### config.mk
export PLATFORM = asap7
export DESIGN_NAME = coax_tx_scheduler
export DESIGN_NICKNAME = d
export VERILOG_FILES = /design/src/rtl/coax_tx_scheduler_pkg.sv /design/src/rtl/coax_rr_arbiter.sv /design/src/rtl/coax_tx_scheduler.sv
export SDC_FILE = /design/constraint.sdc
export NUM_CORES = 1
export LEC_CHECK = 0
export BUFFER_PORTS_ARGS = -buffer_cell BUFx3_ASAP7_75t_R
export CAP_MARGIN = 30
export CELL_PAD_IN_SITES_DETAIL_PLACEMENT = 1
export CELL_PAD_IN_SITES_GLOBAL_PLACEMENT = 1
export CORE_MARGIN = 1.5
export CORE_UTILIZATION = 43
export CORNER = TC
export DETAILED_ROUTE_END_ITERATION = 6
export GPL_ROUTABILITY_DRIVEN = 0
export MAX_ROUTING_LAYER = M5
export PLACE_DENSITY_LB_ADDON = 0.15
export SLEW_MARGIN = 20
export SYNTH_ARGS = -nofsm -noshare
export SYNTH_HDL_FRONTEND = slang
export SYNTH_HIERARCHICAL = 1
export SYNTH_MINIMUM_KEEP_SIZE = 0
export SYNTH_SLANG_ARGS = --single-unit
### constraint.sdc
# times in ps, capacitances in fF
create_clock -name clk -period 614 [get_ports clk]
set_input_delay 92.1 -clock clk [delete_from_list [all_inputs] [get_ports clk]]
set_output_delay 92.1 -clock clk [all_outputs]
set_load 3 [all_outputs]
### src/rtl/coax_tx_scheduler_pkg.sv
// Shared types and sizes for the coax transmit scheduler and its round-robin arbiter.
package coax_tx_scheduler_pkg;

   localparam int unsigned WORD_WIDTH = 10;
   localparam int unsigned NUM_CH     = 2;

   typedef enum logic [2:0] {
      IDLE,
      SEND,
      LOAD_HIGH,
      WAIT_ACTIVE,
      WAIT_IDLE,
      TURNAROUND
   } sched_state_e;

   typedef struct packed {
      logic                  last;
      logic [WORD_WIDTH-1:0] data;
   } coax_word_t;

endpackage

### src/rtl/coax_rr_arbiter.sv
// Two-way round-robin arbiter: combinational one-hot grant, priority pointer moves past each winner.
module coax_rr_arbiter
   import coax_tx_scheduler_pkg::*;
(
   input  logic              clk,
   input  logic              reset,
   input  logic [NUM_CH-1:0] req,
   input  logic              advance,
   output logic [NUM_CH-1:0] grant_c
);

   // Channel favoured on the next tie; starts on ch0.
   logic prio;

   always_comb begin
      grant_c = '0;
      if (req[prio]) begin
         grant_c[prio] = 1'b1;
      end else if (req[~prio]) begin
         grant_c[~prio] = 1'b1;
      end
   end

   always_ff @(posedge clk or posedge reset) begin
      if (reset) begin
         prio <= 1'b0;
      end else if (advance && (|grant_c)) begin
         prio <= grant_c[0];
      end
   end

endmodule

### src/rtl/coax_tx_scheduler.sv
// Frame-granular scheduler sharing one coax_tx between two word streams.
// Optional watchdog on the line-drain wait: define COAX_TX_SCHED_WATCHDOG_EN.
module coax_tx_scheduler
   import coax_tx_scheduler_pkg::*;
#(
   parameter int unsigned TURNAROUND_CLOCKS = 64,
   parameter int unsigned WATCHDOG_CLOCKS   = 65536
) (
   input  logic                  clk,
   input  logic                  reset,
   input  logic [WORD_WIDTH-1:0] req0_data,
   input  logic [WORD_WIDTH-1:0] req1_data,
   input  logic [NUM_CH-1:0]     req_valid,
   input  logic [NUM_CH-1:0]     req_last,
   output logic [NUM_CH-1:0]     req_ready,
   output logic [WORD_WIDTH-1:0] tx_data,
   output logic                  tx_load,
   input  logic                  tx_full,
   input  logic                  tx_active,
   output logic [NUM_CH-1:0]     grant,
   output logic                  busy,
   output logic                  underrun,
   output logic                  watchdog_error
);

   localparam int unsigned TA_W = $clog2(TURNAROUND_CLOCKS + 1);

   if (TURNAROUND_CLOCKS < 1) begin : g_bad_turnaround
      $error("TURNAROUND_CLOCKS must be at least 1");
   end
   if (WATCHDOG_CLOCKS < 1) begin : g_bad_watchdog
      $error("WATCHDOG_CLOCKS must be at least 1");
   end

   sched_state_e          state, state_next;
   logic [NUM_CH-1:0]     grant_next, arb_grant;
   logic [WORD_WIDTH-1:0] tx_data_next;
   logic                  tx_load_next, busy_next, underrun_next, wd_err_next;
   logic                  last_q, last_next, started, started_next;
   logic                  tx_active_q, advance;
   logic [TA_W-1:0]       ta_cnt, ta_cnt_next;
   coax_word_t            sel_word;
   logic                  sel_valid;

`ifdef COAX_TX_SCHED_WATCHDOG_EN
   localparam int unsigned WD_W = $clog2(WATCHDOG_CLOCKS + 1);
   logic [WD_W-1:0] wd_cnt, wd_cnt_next;
`endif

   coax_rr_arbiter u_arb (
      .clk     (clk),
      .reset   (reset),
      .req     (req_valid),
      .advance (advance),
      .grant_c (arb_grant)
   );

   // Owner's stream, selected by the registered grant.
   always_comb begin
      sel_word.data = grant[1] ? req1_data : req0_data;
      sel_word.last = |(grant & req_last);
      sel_valid     = |(grant & req_valid);
   end

   always_comb begin
      state_next    = state;
      grant_next    = grant;
      tx_data_next  = tx_data;
      tx_load_next  = 1'b0;
      last_next     = last_q;
      started_next  = started;
      ta_cnt_next   = '0;
      underrun_next = 1'b0;
      wd_err_next   = 1'b0;
      req_ready     = '0;
      advance       = 1'b0;
`ifdef COAX_TX_SCHED_WATCHDOG_EN
      wd_cnt_next   = '0;
`endif
      case (state)
         IDLE: begin
            if (|req_valid) begin
               advance      = 1'b1;
               grant_next   = arb_grant;
               started_next = 1'b0;
               state_next   = SEND;
            end
         end
         SEND: begin
            if (sel_valid && !tx_full) begin
               req_ready    = grant;
               tx_data_next = sel_word.data;
               tx_load_next = 1'b1;
               last_next    = sel_word.last;
               started_next = 1'b1;
               state_next   = LOAD_HIGH;
            end
            // Line drained before the owner supplied the next word.
            if (started && tx_active_q && !tx_active) begin
               underrun_next = 1'b1;
            end
         end
         LOAD_HIGH: begin
            state_next = last_q ? WAIT_ACTIVE : SEND;
         end
         WAIT_ACTIVE: begin
            if (tx_active) begin
               state_next = WAIT_IDLE;
            end
         end
         WAIT_IDLE: begin
            if (!tx_active) begin
               grant_next = '0;
               state_next = TURNAROUND;
            end
         end
         TURNAROUND: begin
            if (ta_cnt == TA_W'(TURNAROUND_CLOCKS - 1)) begin
               state_next = IDLE;
            end else begin
               ta_cnt_next = ta_cnt + TA_W'(1);
            end
         end
         default: begin
            grant_next = '0;
            state_next = WAIT_IDLE;
         end
      endcase
`ifdef COAX_TX_SCHED_WATCHDOG_EN
      // Watchdog spans both drain-wait states; abort frees the line owner.
      if ((state == WAIT_ACTIVE) || (state == WAIT_IDLE)) begin
         if (wd_cnt == WD_W'(WATCHDOG_CLOCKS - 1)) begin
            wd_err_next = 1'b1;
            grant_next  = '0;
            state_next  = TURNAROUND;
         end else begin
            wd_cnt_next = wd_cnt + WD_W'(1);
         end
      end
`endif
      busy_next = (state_next != IDLE);
   end

   always_ff @(posedge clk or posedge reset) begin
      if (reset) begin
         state          <= WAIT_IDLE;
         grant          <= '0;
         tx_data        <= '0;
         tx_load        <= 1'b0;
         busy           <= 1'b1;
         underrun       <= 1'b0;
         watchdog_error <= 1'b0;
         last_q         <= 1'b0;
         started        <= 1'b0;
         tx_active_q    <= 1'b0;
         ta_cnt         <= '0;
      end else begin
         state          <= state_next;
         grant          <= grant_next;
         tx_data        <= tx_data_next;
         tx_load        <= tx_load_next;
         busy           <= busy_next;
         underrun       <= underrun_next;
         watchdog_error <= wd_err_next;
         last_q         <= last_next;
         started        <= started_next;
         tx_active_q    <= tx_active;
         ta_cnt         <= ta_cnt_next;
      end
   end

`ifdef COAX_TX_SCHED_WATCHDOG_EN
   always_ff @(posedge clk or posedge reset) begin
      if (reset) begin
         wd_cnt <= '0;
      end else begin
         wd_cnt <= wd_cnt_next;
      end
   end
`endif

endmodule

* Word-level counts from Yosys, hierarchy flattened *
Cells that the tools add are included.

storage, ports and cells
  word-level logic and storage cells = 82
  bits in registers = 29
  output and inout bits = 18
  bits of input ports = 28

cells by class
  equal/unequal tests = 9
  add/subtract/negate cells = 1
  mux-type cells = 34
  $lt $le $gt $ge = 4
  reduce and logical (&&, ||, !) cells = 19
  bitwise gates (word level) = 4

operators by type and width
  cell                   count
  $pmux W3 S6            1
  $mux W3                5
  $mux W1                14
  $mux W2                7
  $mux W7                2
  $mux W10               1
  $reduce_or A2 Y1       4
  $add A7 B1 Y7 const B  1
  $eq A7 B6 Y1 const B   1
  $eq A3 B2 Y1 const B   2
  $eq A3 B3 Y1 const B   2
  $logic_and A1 B1 Y1    6
  $ne A2 B2 Y1 const B   3
  $pmux W2 S3            1
  $reduce_and A3 Y1      2
  $and A2 B2 Y2          2
  $lt A1 B2 Y1 const B   2
  $reduce_or A4 Y1       1
  $eq A3 B1 Y1 const B   1
  $logic_not A3 Y1       1
  $reduce_bool A3 Y1     1
  $demux W1 S1           2
  $ge A1 B1 Y1 const B   2
  $logic_not A1 Y1       2
  4 further kinds        5

* Depth between registers and ports, before layout *
Gate-level depths: netlist of the first run.

  word-level depth = 9
  mapped depth = 7
  gate-level depth less buffers = 6

* Modules after synthesis *
The synthesis of the first run kept the hierarchy.

by module, submodules not included
  module             area an instance (um^2)  cells an instance  times used  sequential area each (um^2)
  coax_tx_scheduler  20.995                   151                1           10.614
  coax_rr_arbiter    1.021                    9                  1           0.379

* Worst setup path after synthesis of the first run *
OpenSTA, ideal clock, no wires.

  kind = reg-to-output
  start point = register state[2]
  end point = output port req_ready[0]
  data required time = 521.9 ps
  arrival time = 264.3 ps
  setup slack = 257.6 ps
  path buffers = 1
  cell stages (with the launch flop) = 7
  path through = DFFASRHQNx1 -> INVx1 -> OR3x1 -> OR3x1 -> INVx1 -> BUFx2 -> AND2x2

between the ends
  cells in the longest elaborated chain, start to end = 2

ends and longest elaborated chain
  what                      line                      source
  start: declaration        coax_tx_scheduler.sv:35   sched_state_e state, state_next;
  start signal: assignment  coax_tx_scheduler.sv:158  state <= state_next;
  $eq A3 B1 Y1              coax_tx_scheduler.sv:80   case (state)
  $mux W2                   coax_tx_scheduler.sv:80
  end: declaration          coax_tx_scheduler.sv:15   output logic [NUM_CH-1:0] req_ready,

No other way between the ends.

* Final worst setup path of the first run *
  start point = register grant[1]
  end point = output port req_ready[0]

between the ends
  cells in the longest elaborated chain, start to end = 5

ends and longest elaborated chain
  what                      line                      source
  start: declaration        coax_tx_scheduler.sv:20   output logic [NUM_CH-1:0] grant,
  start signal: assignment  coax_tx_scheduler.sv:159  grant <= grant_next;
  $and A2 B2 Y2             coax_tx_scheduler.sv:62   sel_valid = |(grant & req_valid);
  $reduce_or A2 Y1          coax_tx_scheduler.sv:62
  $logic_and A1 B1 Y1       coax_tx_scheduler.sv:90   if (sel_valid && !tx_full) begin
  $mux W2                   coax_tx_scheduler.sv:90
  $mux W2                   coax_tx_scheduler.sv:80

No other way between the ends.

==> results of run 1 <==
## cells by family after synthesis
family                 count (synthesis)  share of synthesized area
AND/OR/NAND/NOR                       53                     0.2238
AO/OA/AOI/OAI                         40                     0.1848
buffers and inverters                 34                    0.07881
flip-flops                            29                     0.4993
other                                  3                   0.005960
XOR/XNOR                               1                   0.007285
## final cells by class
class	instances	area [µm²]	area share
clock buffer	8	0.8456	0.02906
inverter	26	1.137	0.03908
multi-input combinational	94	9.156	0.3146
sequential	29	10.99	0.3778
tap	52	1.516	0.05210
tie	30	1.312	0.04509
timing repair buffer	46	4.141	0.1423
## sequential cells by signal, summed over array words and instances, names as in the netlist
signal / cells
busy: 1
tx_active_q: 1
u_arb/prio: 1
tx_load: 1
started: 1
last_q: 1
state: 3
underrun: 1
tx_data: 10
grant: 2
ta_cnt: 7
## worst paths after layout
check / endpoint / cells after the start
max: req_ready[0] / 6
min: u_arb/prio$_DFFE_PP0P_ / 2
min reg2reg: started$_DFFE_PP0P_ / 1
max in group asynchronous: busy$_DFF_PP1_ / 4
min in group clk: tx_active_q$_DFF_PP0_ / 1
max reg2reg: busy$_DFF_PP1_ / 6
## per-layer routing
metal  GRT usage  share of wire  vias to the layer above
M7             -              0                        -
M4       0.02204          0.075                       36
M3        0.1284           0.49                       87
M2        0.1152           0.34                      861
M5       0.03281          0.089                        0
M1             -              -                      629
M6             -              0                        0
## power groups by stage
stage | sequential, mW | combinational [mW] | clock [mW]
3_5_place_dp | 0.0526 | 0.0246 | 0
5_1_grt | 0.0517 | 0.0266 | 0.0448
2_1_floorplan | 0.0511 | 0.0194 | 0
6_report | 0.0512 | 0.0252 | 0.0429
3_3_place_gp | 0.0520 | 0.0241 | 0
4_1_cts | 0.0513 | 0.0247 | 0.0432
## cells in the final DEF, fill, tap and decap left out, types with 2 or more instances in the layout
master / Yosys / layout
BUFx6f: 0 / 2
AND3x1: 7 / 7
OA21x2: 17 / 17
OAI21x1: 3 / 3
AND4x1: 2 / 2
TIEHIx1: 2 / 29
INVx1: 26 / 26
BUFx3: 1 / 44
OR2x2: 14 / 14
NAND2x1: 3 / 3
AOI21x1: 4 / 4
AND2x2: 15 / 15
BUFx10: 0 / 2
DFFASRHQNx1: 29 / 29
AO21x1: 14 / 14
AND5x1: 2 / 2
OR3x1: 4 / 4
BUFx2: 7 / 6
## stage by stage
step	power [mW]	area, µm²
global placement	0.07618	27.96
detailed placement	0.07714	27.96
finish	0.1193	29.10
floorplan	0.07052	23.20
CTS	0.1192	28.81
global route	0.1231	29.10
==> out/results.ini, run 1 <==
[sta]
fin_crit_ps=524.7
fin_setup_tns_ps=0
setup_viol=0
finClkSkew_ps=4.103
tightest_slew_ps=108.5
maxSlewViolCount=0
period_share=0.8546
rsz0062_at_grt=no
whs_ps=32.41
finalHoldViolations=0
timing.slew.headroom=0.6609
fmax_ghz=1.906
setup_ws_ps=89.31

[worst_setup_path]
worst_path_max_delay_cell=DFFASRHQNx1
cp-start-kind=flop
cp_slowest_stage_delay_ps=90
cp.arrival_ps=433
crit_type=reg -> out
crit_fanout=15
worstPathRequired_ps=522
crit_start=grant[1]$_DFFE_PP0P_
path_cells=INVx1, AOI22x1, OR3x1, INVx1, AND2x2, BUFx3
timing.rr.start=grant[1]$_DFFE_PP0P_
critPathBufInv=3
crit_path_end_kind=output pin
cpLargestDelayFamily=buffers and inverters
ff2ff_setup_slack_ps=219
crit_top_cell=INVx1

[logic_synthesis]
yosysWarningCount=33
yosysMostFrequentCell=DFFASRHQNx1
ys_seq_area_frac=0.4993
yosysTopAreaCellShare=0.4993
synthFlopType=DFFASRHQNx1
ys_ff_latch=29
yosysUniqueCellTypes=26
avgSynthCellArea_um2=0.1376
synth_common_cells=29 x DFFASRHQNx1, 26 x INVx1, 17 x OA21x2
async_flop_share=1.000
synth_top_area_cell=DFFASRHQNx1
synthTopCellsByArea=DFFASRHQNx1 50%, OA21x2 7.9%, AND2x2 6.0%, AO21x1 5.6%, OR2x2 5.6%
syn-instance-count=160
syn-cell-area_um2=22.02

[clock_tree]
clk_pin_slew_ps=29
cts_resized=0
clkLatencyLatePin_ps=50
cts_tree=done
post-cts-setup-buffer-count=0
cts_sinks=29
htreeDepth=2
cts-root-buf=BUFx2
cts_inserted_buffers=5
ctsLongestPathBuffers=2
holdBufCountCts=0

[power]
ir_worst_vdd_uv=917.8
p_per_area_nw_per_um2=4100
intPower_uw=83.74
power.leakage_nw=24.38
p_sw_uw=35.55
p_seq_frac=0.430
comb_power_share=0.211
swShare=0.2980
clock_power_share=0.359

[grt]
grt_usage=0.07962
grt_pass1_vias=1692
grt_max_degree=29
grt_first_pass_wirelength_um=778
grt_overflow=0

[placed_design]
pre_cts_ws_ps=147.2
portBuffers=44
dp_hpwl_um=395.4
dp.cells=275

[run]
maxCapViolations=0

[layout]
drive_gt1_frac=0.4464
antenna_cells=0
fillers=376
fin_util=0.5816
area_growth_pct=32.18
layoutNonFillerInstCount=285
final_nets=260

[route]
vias=1613
ant_nets=0
m3_wirelength_um=243
remaining_drc_errors=0
dr.first_iter.drc_count=23
routed_via_density=5.660
drt-total-wl_um=492
firstDrtPassIters=2
avgRoutedWirePerCell_um=1.726
wl_m2_um=167
wl_m4_um=37

[floorplan]
start_util=0.4400
die_w_um=10.16
dieHeight_um=10.16
die-area_um2=103.1
coreArea_um2=50.04
ioPinCount=46
rows=26

[run_status]
outcome=complete, no violations

[worst_hold_path]
hold_class=in -> async

(Power assumes the default switching activity.)
==> run 2: changes to the inputs <==
- CORE_UTILIZATION: 43 -> 44
==> run 2 against run 1 <==
Effect of this change:
- hold slack improved by 0.56 ps
- clock power decreased by 14%
- total power decreased by 5.4%
- largest power group unchanged
- final area decreased by 0.65%
- sequential power about the same
- via count decreased by 0.93%
- die area decreased by 1.6%
- maximum frequency increased by 1.3%
- first-iteration DRC count increased by 78%
- global-route usage decreased by 0.16 points
- clock skew increased by 0.11 ps
- register-to-register slack improved by 8 ps
==> out/results.ini, run 2 (synthesized netlist as in run 1, its figures left out) <==
[layout]
antenna_cells=0  ; unchanged
drive_gt1_frac=0.4464  ; unchanged
layout_commonest_cell=BUFx3  ; unchanged
area_growth_pct=31.32  ; was 32.18%
regArea_um2=10.99  ; unchanged
fin_util=0.6102  ; was 0.5816
layout_common_cells=44 x BUFx3, 29 x DFFASRHQNx1, 29 x TIEHIx1  ; unchanged
regMostFlops=tx_data  ; unchanged
largest_reg_flops=10  ; unchanged
final_nets=260  ; unchanged
reg.largest.list=tx_data (10), ta_cnt (7), state (3)  ; unchanged
multiInputGateArea_um2=9.156  ; unchanged
fillers=378  ; was 376

[route]
firstDrtPassIters=2  ; unchanged
vias=1598  ; was 1613
drt-total-wl_um=481  ; was 492 µm
remaining_drc_errors=0  ; unchanged
ant_nets=0  ; unchanged
avgRoutedWirePerCell_um=1.700  ; was 1.726 µm
wl_m4_um=34  ; was 37 µm
dr.first_iter.drc_count=41  ; was 23
topRoutingLayerUsed=M5  ; unchanged
m3_wirelength_um=227  ; was 243 µm
routed_via_density=5.647  ; was 5.660
wl_m2_um=177  ; was 167 µm

[floorplan]
die_w_um=10.07  ; was 10.16 µm
ioPinCount=46  ; unchanged
dieHeight_um=10.07  ; was 10.16 µm
coreArea_um2=47.39  ; was 50.04 µm²
start_util=0.4646  ; was 0.4400
die-area_um2=101.5  ; was 103.1 µm²
rows=25  ; was 26

[worst_setup_path]
crit_path_end_kind=output pin  ; unchanged
cp_slowest_stage_delay_ps=90  ; about the same
path_cells=INVx1, AOI22x1, OR3x1, INVx1, AND2x2, BUFx3  ; unchanged
cp-start-kind=flop  ; unchanged
crit_top_cell=INVx1  ; unchanged
rr_worst_depth=6  ; unchanged
worstPathRequired_ps=522  ; about the same
ff2ff_setup_slack_ps=228  ; was 219 ps
cp.arrival_ps=426  ; was 433 ps
crit_type=reg -> out  ; unchanged
crit_fanout=15  ; unchanged
worst_path_max_delay_cell=DFFASRHQNx1  ; unchanged

[sta]
finClkSkew_ps=4.210  ; was 4.103 ps
setup_viol=0  ; unchanged
timing.slew.headroom=0.6684  ; was 0.6609
period_share=0.8436  ; was 0.8546
rsz0062_at_grt=no  ; unchanged
tightest_slew_ps=106.1  ; was 108.5 ps
fmax_ghz=1.931  ; was 1.906 GHz
fin_crit_ps=518.0  ; was 524.7 ps
whs_ps=32.97  ; was 32.41 ps
finalHoldViolations=0  ; unchanged
maxSlewViolCount=0  ; unchanged
fin_setup_tns_ps=0  ; unchanged

[clock_tree]
holdBufCountCts=0  ; unchanged
cts_resized=0  ; unchanged
htreeDepth=2  ; unchanged
cts_tree=done  ; unchanged
post-cts-setup-buffer-count=0  ; unchanged
clk_pin_slew_ps=28  ; was 29 ps
cts_sinks=29  ; unchanged
cts_inserted_buffers=5  ; unchanged
ctsLongestPathBuffers=2  ; unchanged
cts-root-buf=BUFx2  ; unchanged
clkLatencyLatePin_ps=51  ; was 50 ps

[grt]
grt_overflow=0  ; unchanged
grt_max_degree=29  ; unchanged
grt_pass1_vias=1653  ; was 1692
grt_usage=0.07806  ; was 0.07962
grt_first_pass_wirelength_um=759  ; was 778 µm

[placed_design]
dp_hpwl_um=389.8  ; was 395.4 µm
portBuffers=44  ; unchanged

[run_status]
outcome=complete, no violations  ; unchanged

[power]
power.leakage_nw=24.16  ; was 24.38 nW
p_per_area_nw_per_um2=3905  ; was 4100 nW/µm²
power_uw=112.9  ; was 119.3 µW
ir_worst_vdd_uv=869.0  ; was 917.8 µV

[run]
maxCapViolations=0  ; unchanged

[worst_hold_path]
hold_class=in -> async  ; unchanged

==> run 2: changes by cell type in the layout (fill, tap and decap cells not counted), sizes merged <==
cell	delta
BUF	-2
INV	+2
==> run 2: worst max-delay path, delay by kind of cell (launching register included) <==
family,cells,cell delay (ps)
buffers and inverters,3,155
and+or+nand+nor,2,99
AOI/OAI and AO/OA,1,30
DFF,1,90
==> run 2: power breakdown <==
part           internal (mW)  total, mW  switching [mW]
sequential            0.0450     0.0511         0.00602
clock                 0.0164     0.0367          0.0203
combinational         0.0153     0.0251         0.00983
total                 0.0767      0.113          0.0362
==> run 2: through the flow <==
stage	worst slack (ps)	cells	cell area, µm²
after global routing	73.09	283	28.91
after global placement	161.5	273	27.91
final	96.05	283	28.91
after CTS	92.73	281	28.62
after detailed placement	152.8	273	27.91
after floorplan	257.6	187	23.20
==> run 2: area by class of cell <==
class / count / share of cell area
Timing Repair Buffer: 46 / 0.1432
Clock inverter: 2 / 0.005043
Sequential cell: 29 / 0.3802
Clock buffer: 6 / 0.01967
Tie cell: 30 / 0.04539
Tap cell: 50 / 0.05043
Multi-Input combinational cell: 94 / 0.3167
Inverter: 26 / 0.03933
==> run 2: worst paths after layout <==
check | startpoint | to
worst min register to register | tx_active_q$_DFF_PP0_ | underrun$_DFF_PP0_
min in group clk | tx_active | tx_active_q$_DFF_PP0_
worst max register to register | grant[1]$_DFFE_PP0P_ | busy$_DFF_PP1_
worst min-delay path | reset | u_arb/prio$_DFFE_PP0P_
worst max-delay path | grant[1]$_DFFE_PP0P_ | req_ready[0]
max in group asynchronous | reset | tx_data[6]$_DFFE_PP0P_
==> run 2: layer usage <==
metal | vias up | track usage
M4 | 36 | 0.02176
M6 | 0 | -
M3 | 89 | 0.1207
M1 | 629 | -
M2 | 844 | 0.1189
M7 | - | -
M5 | 0 | 0.03211
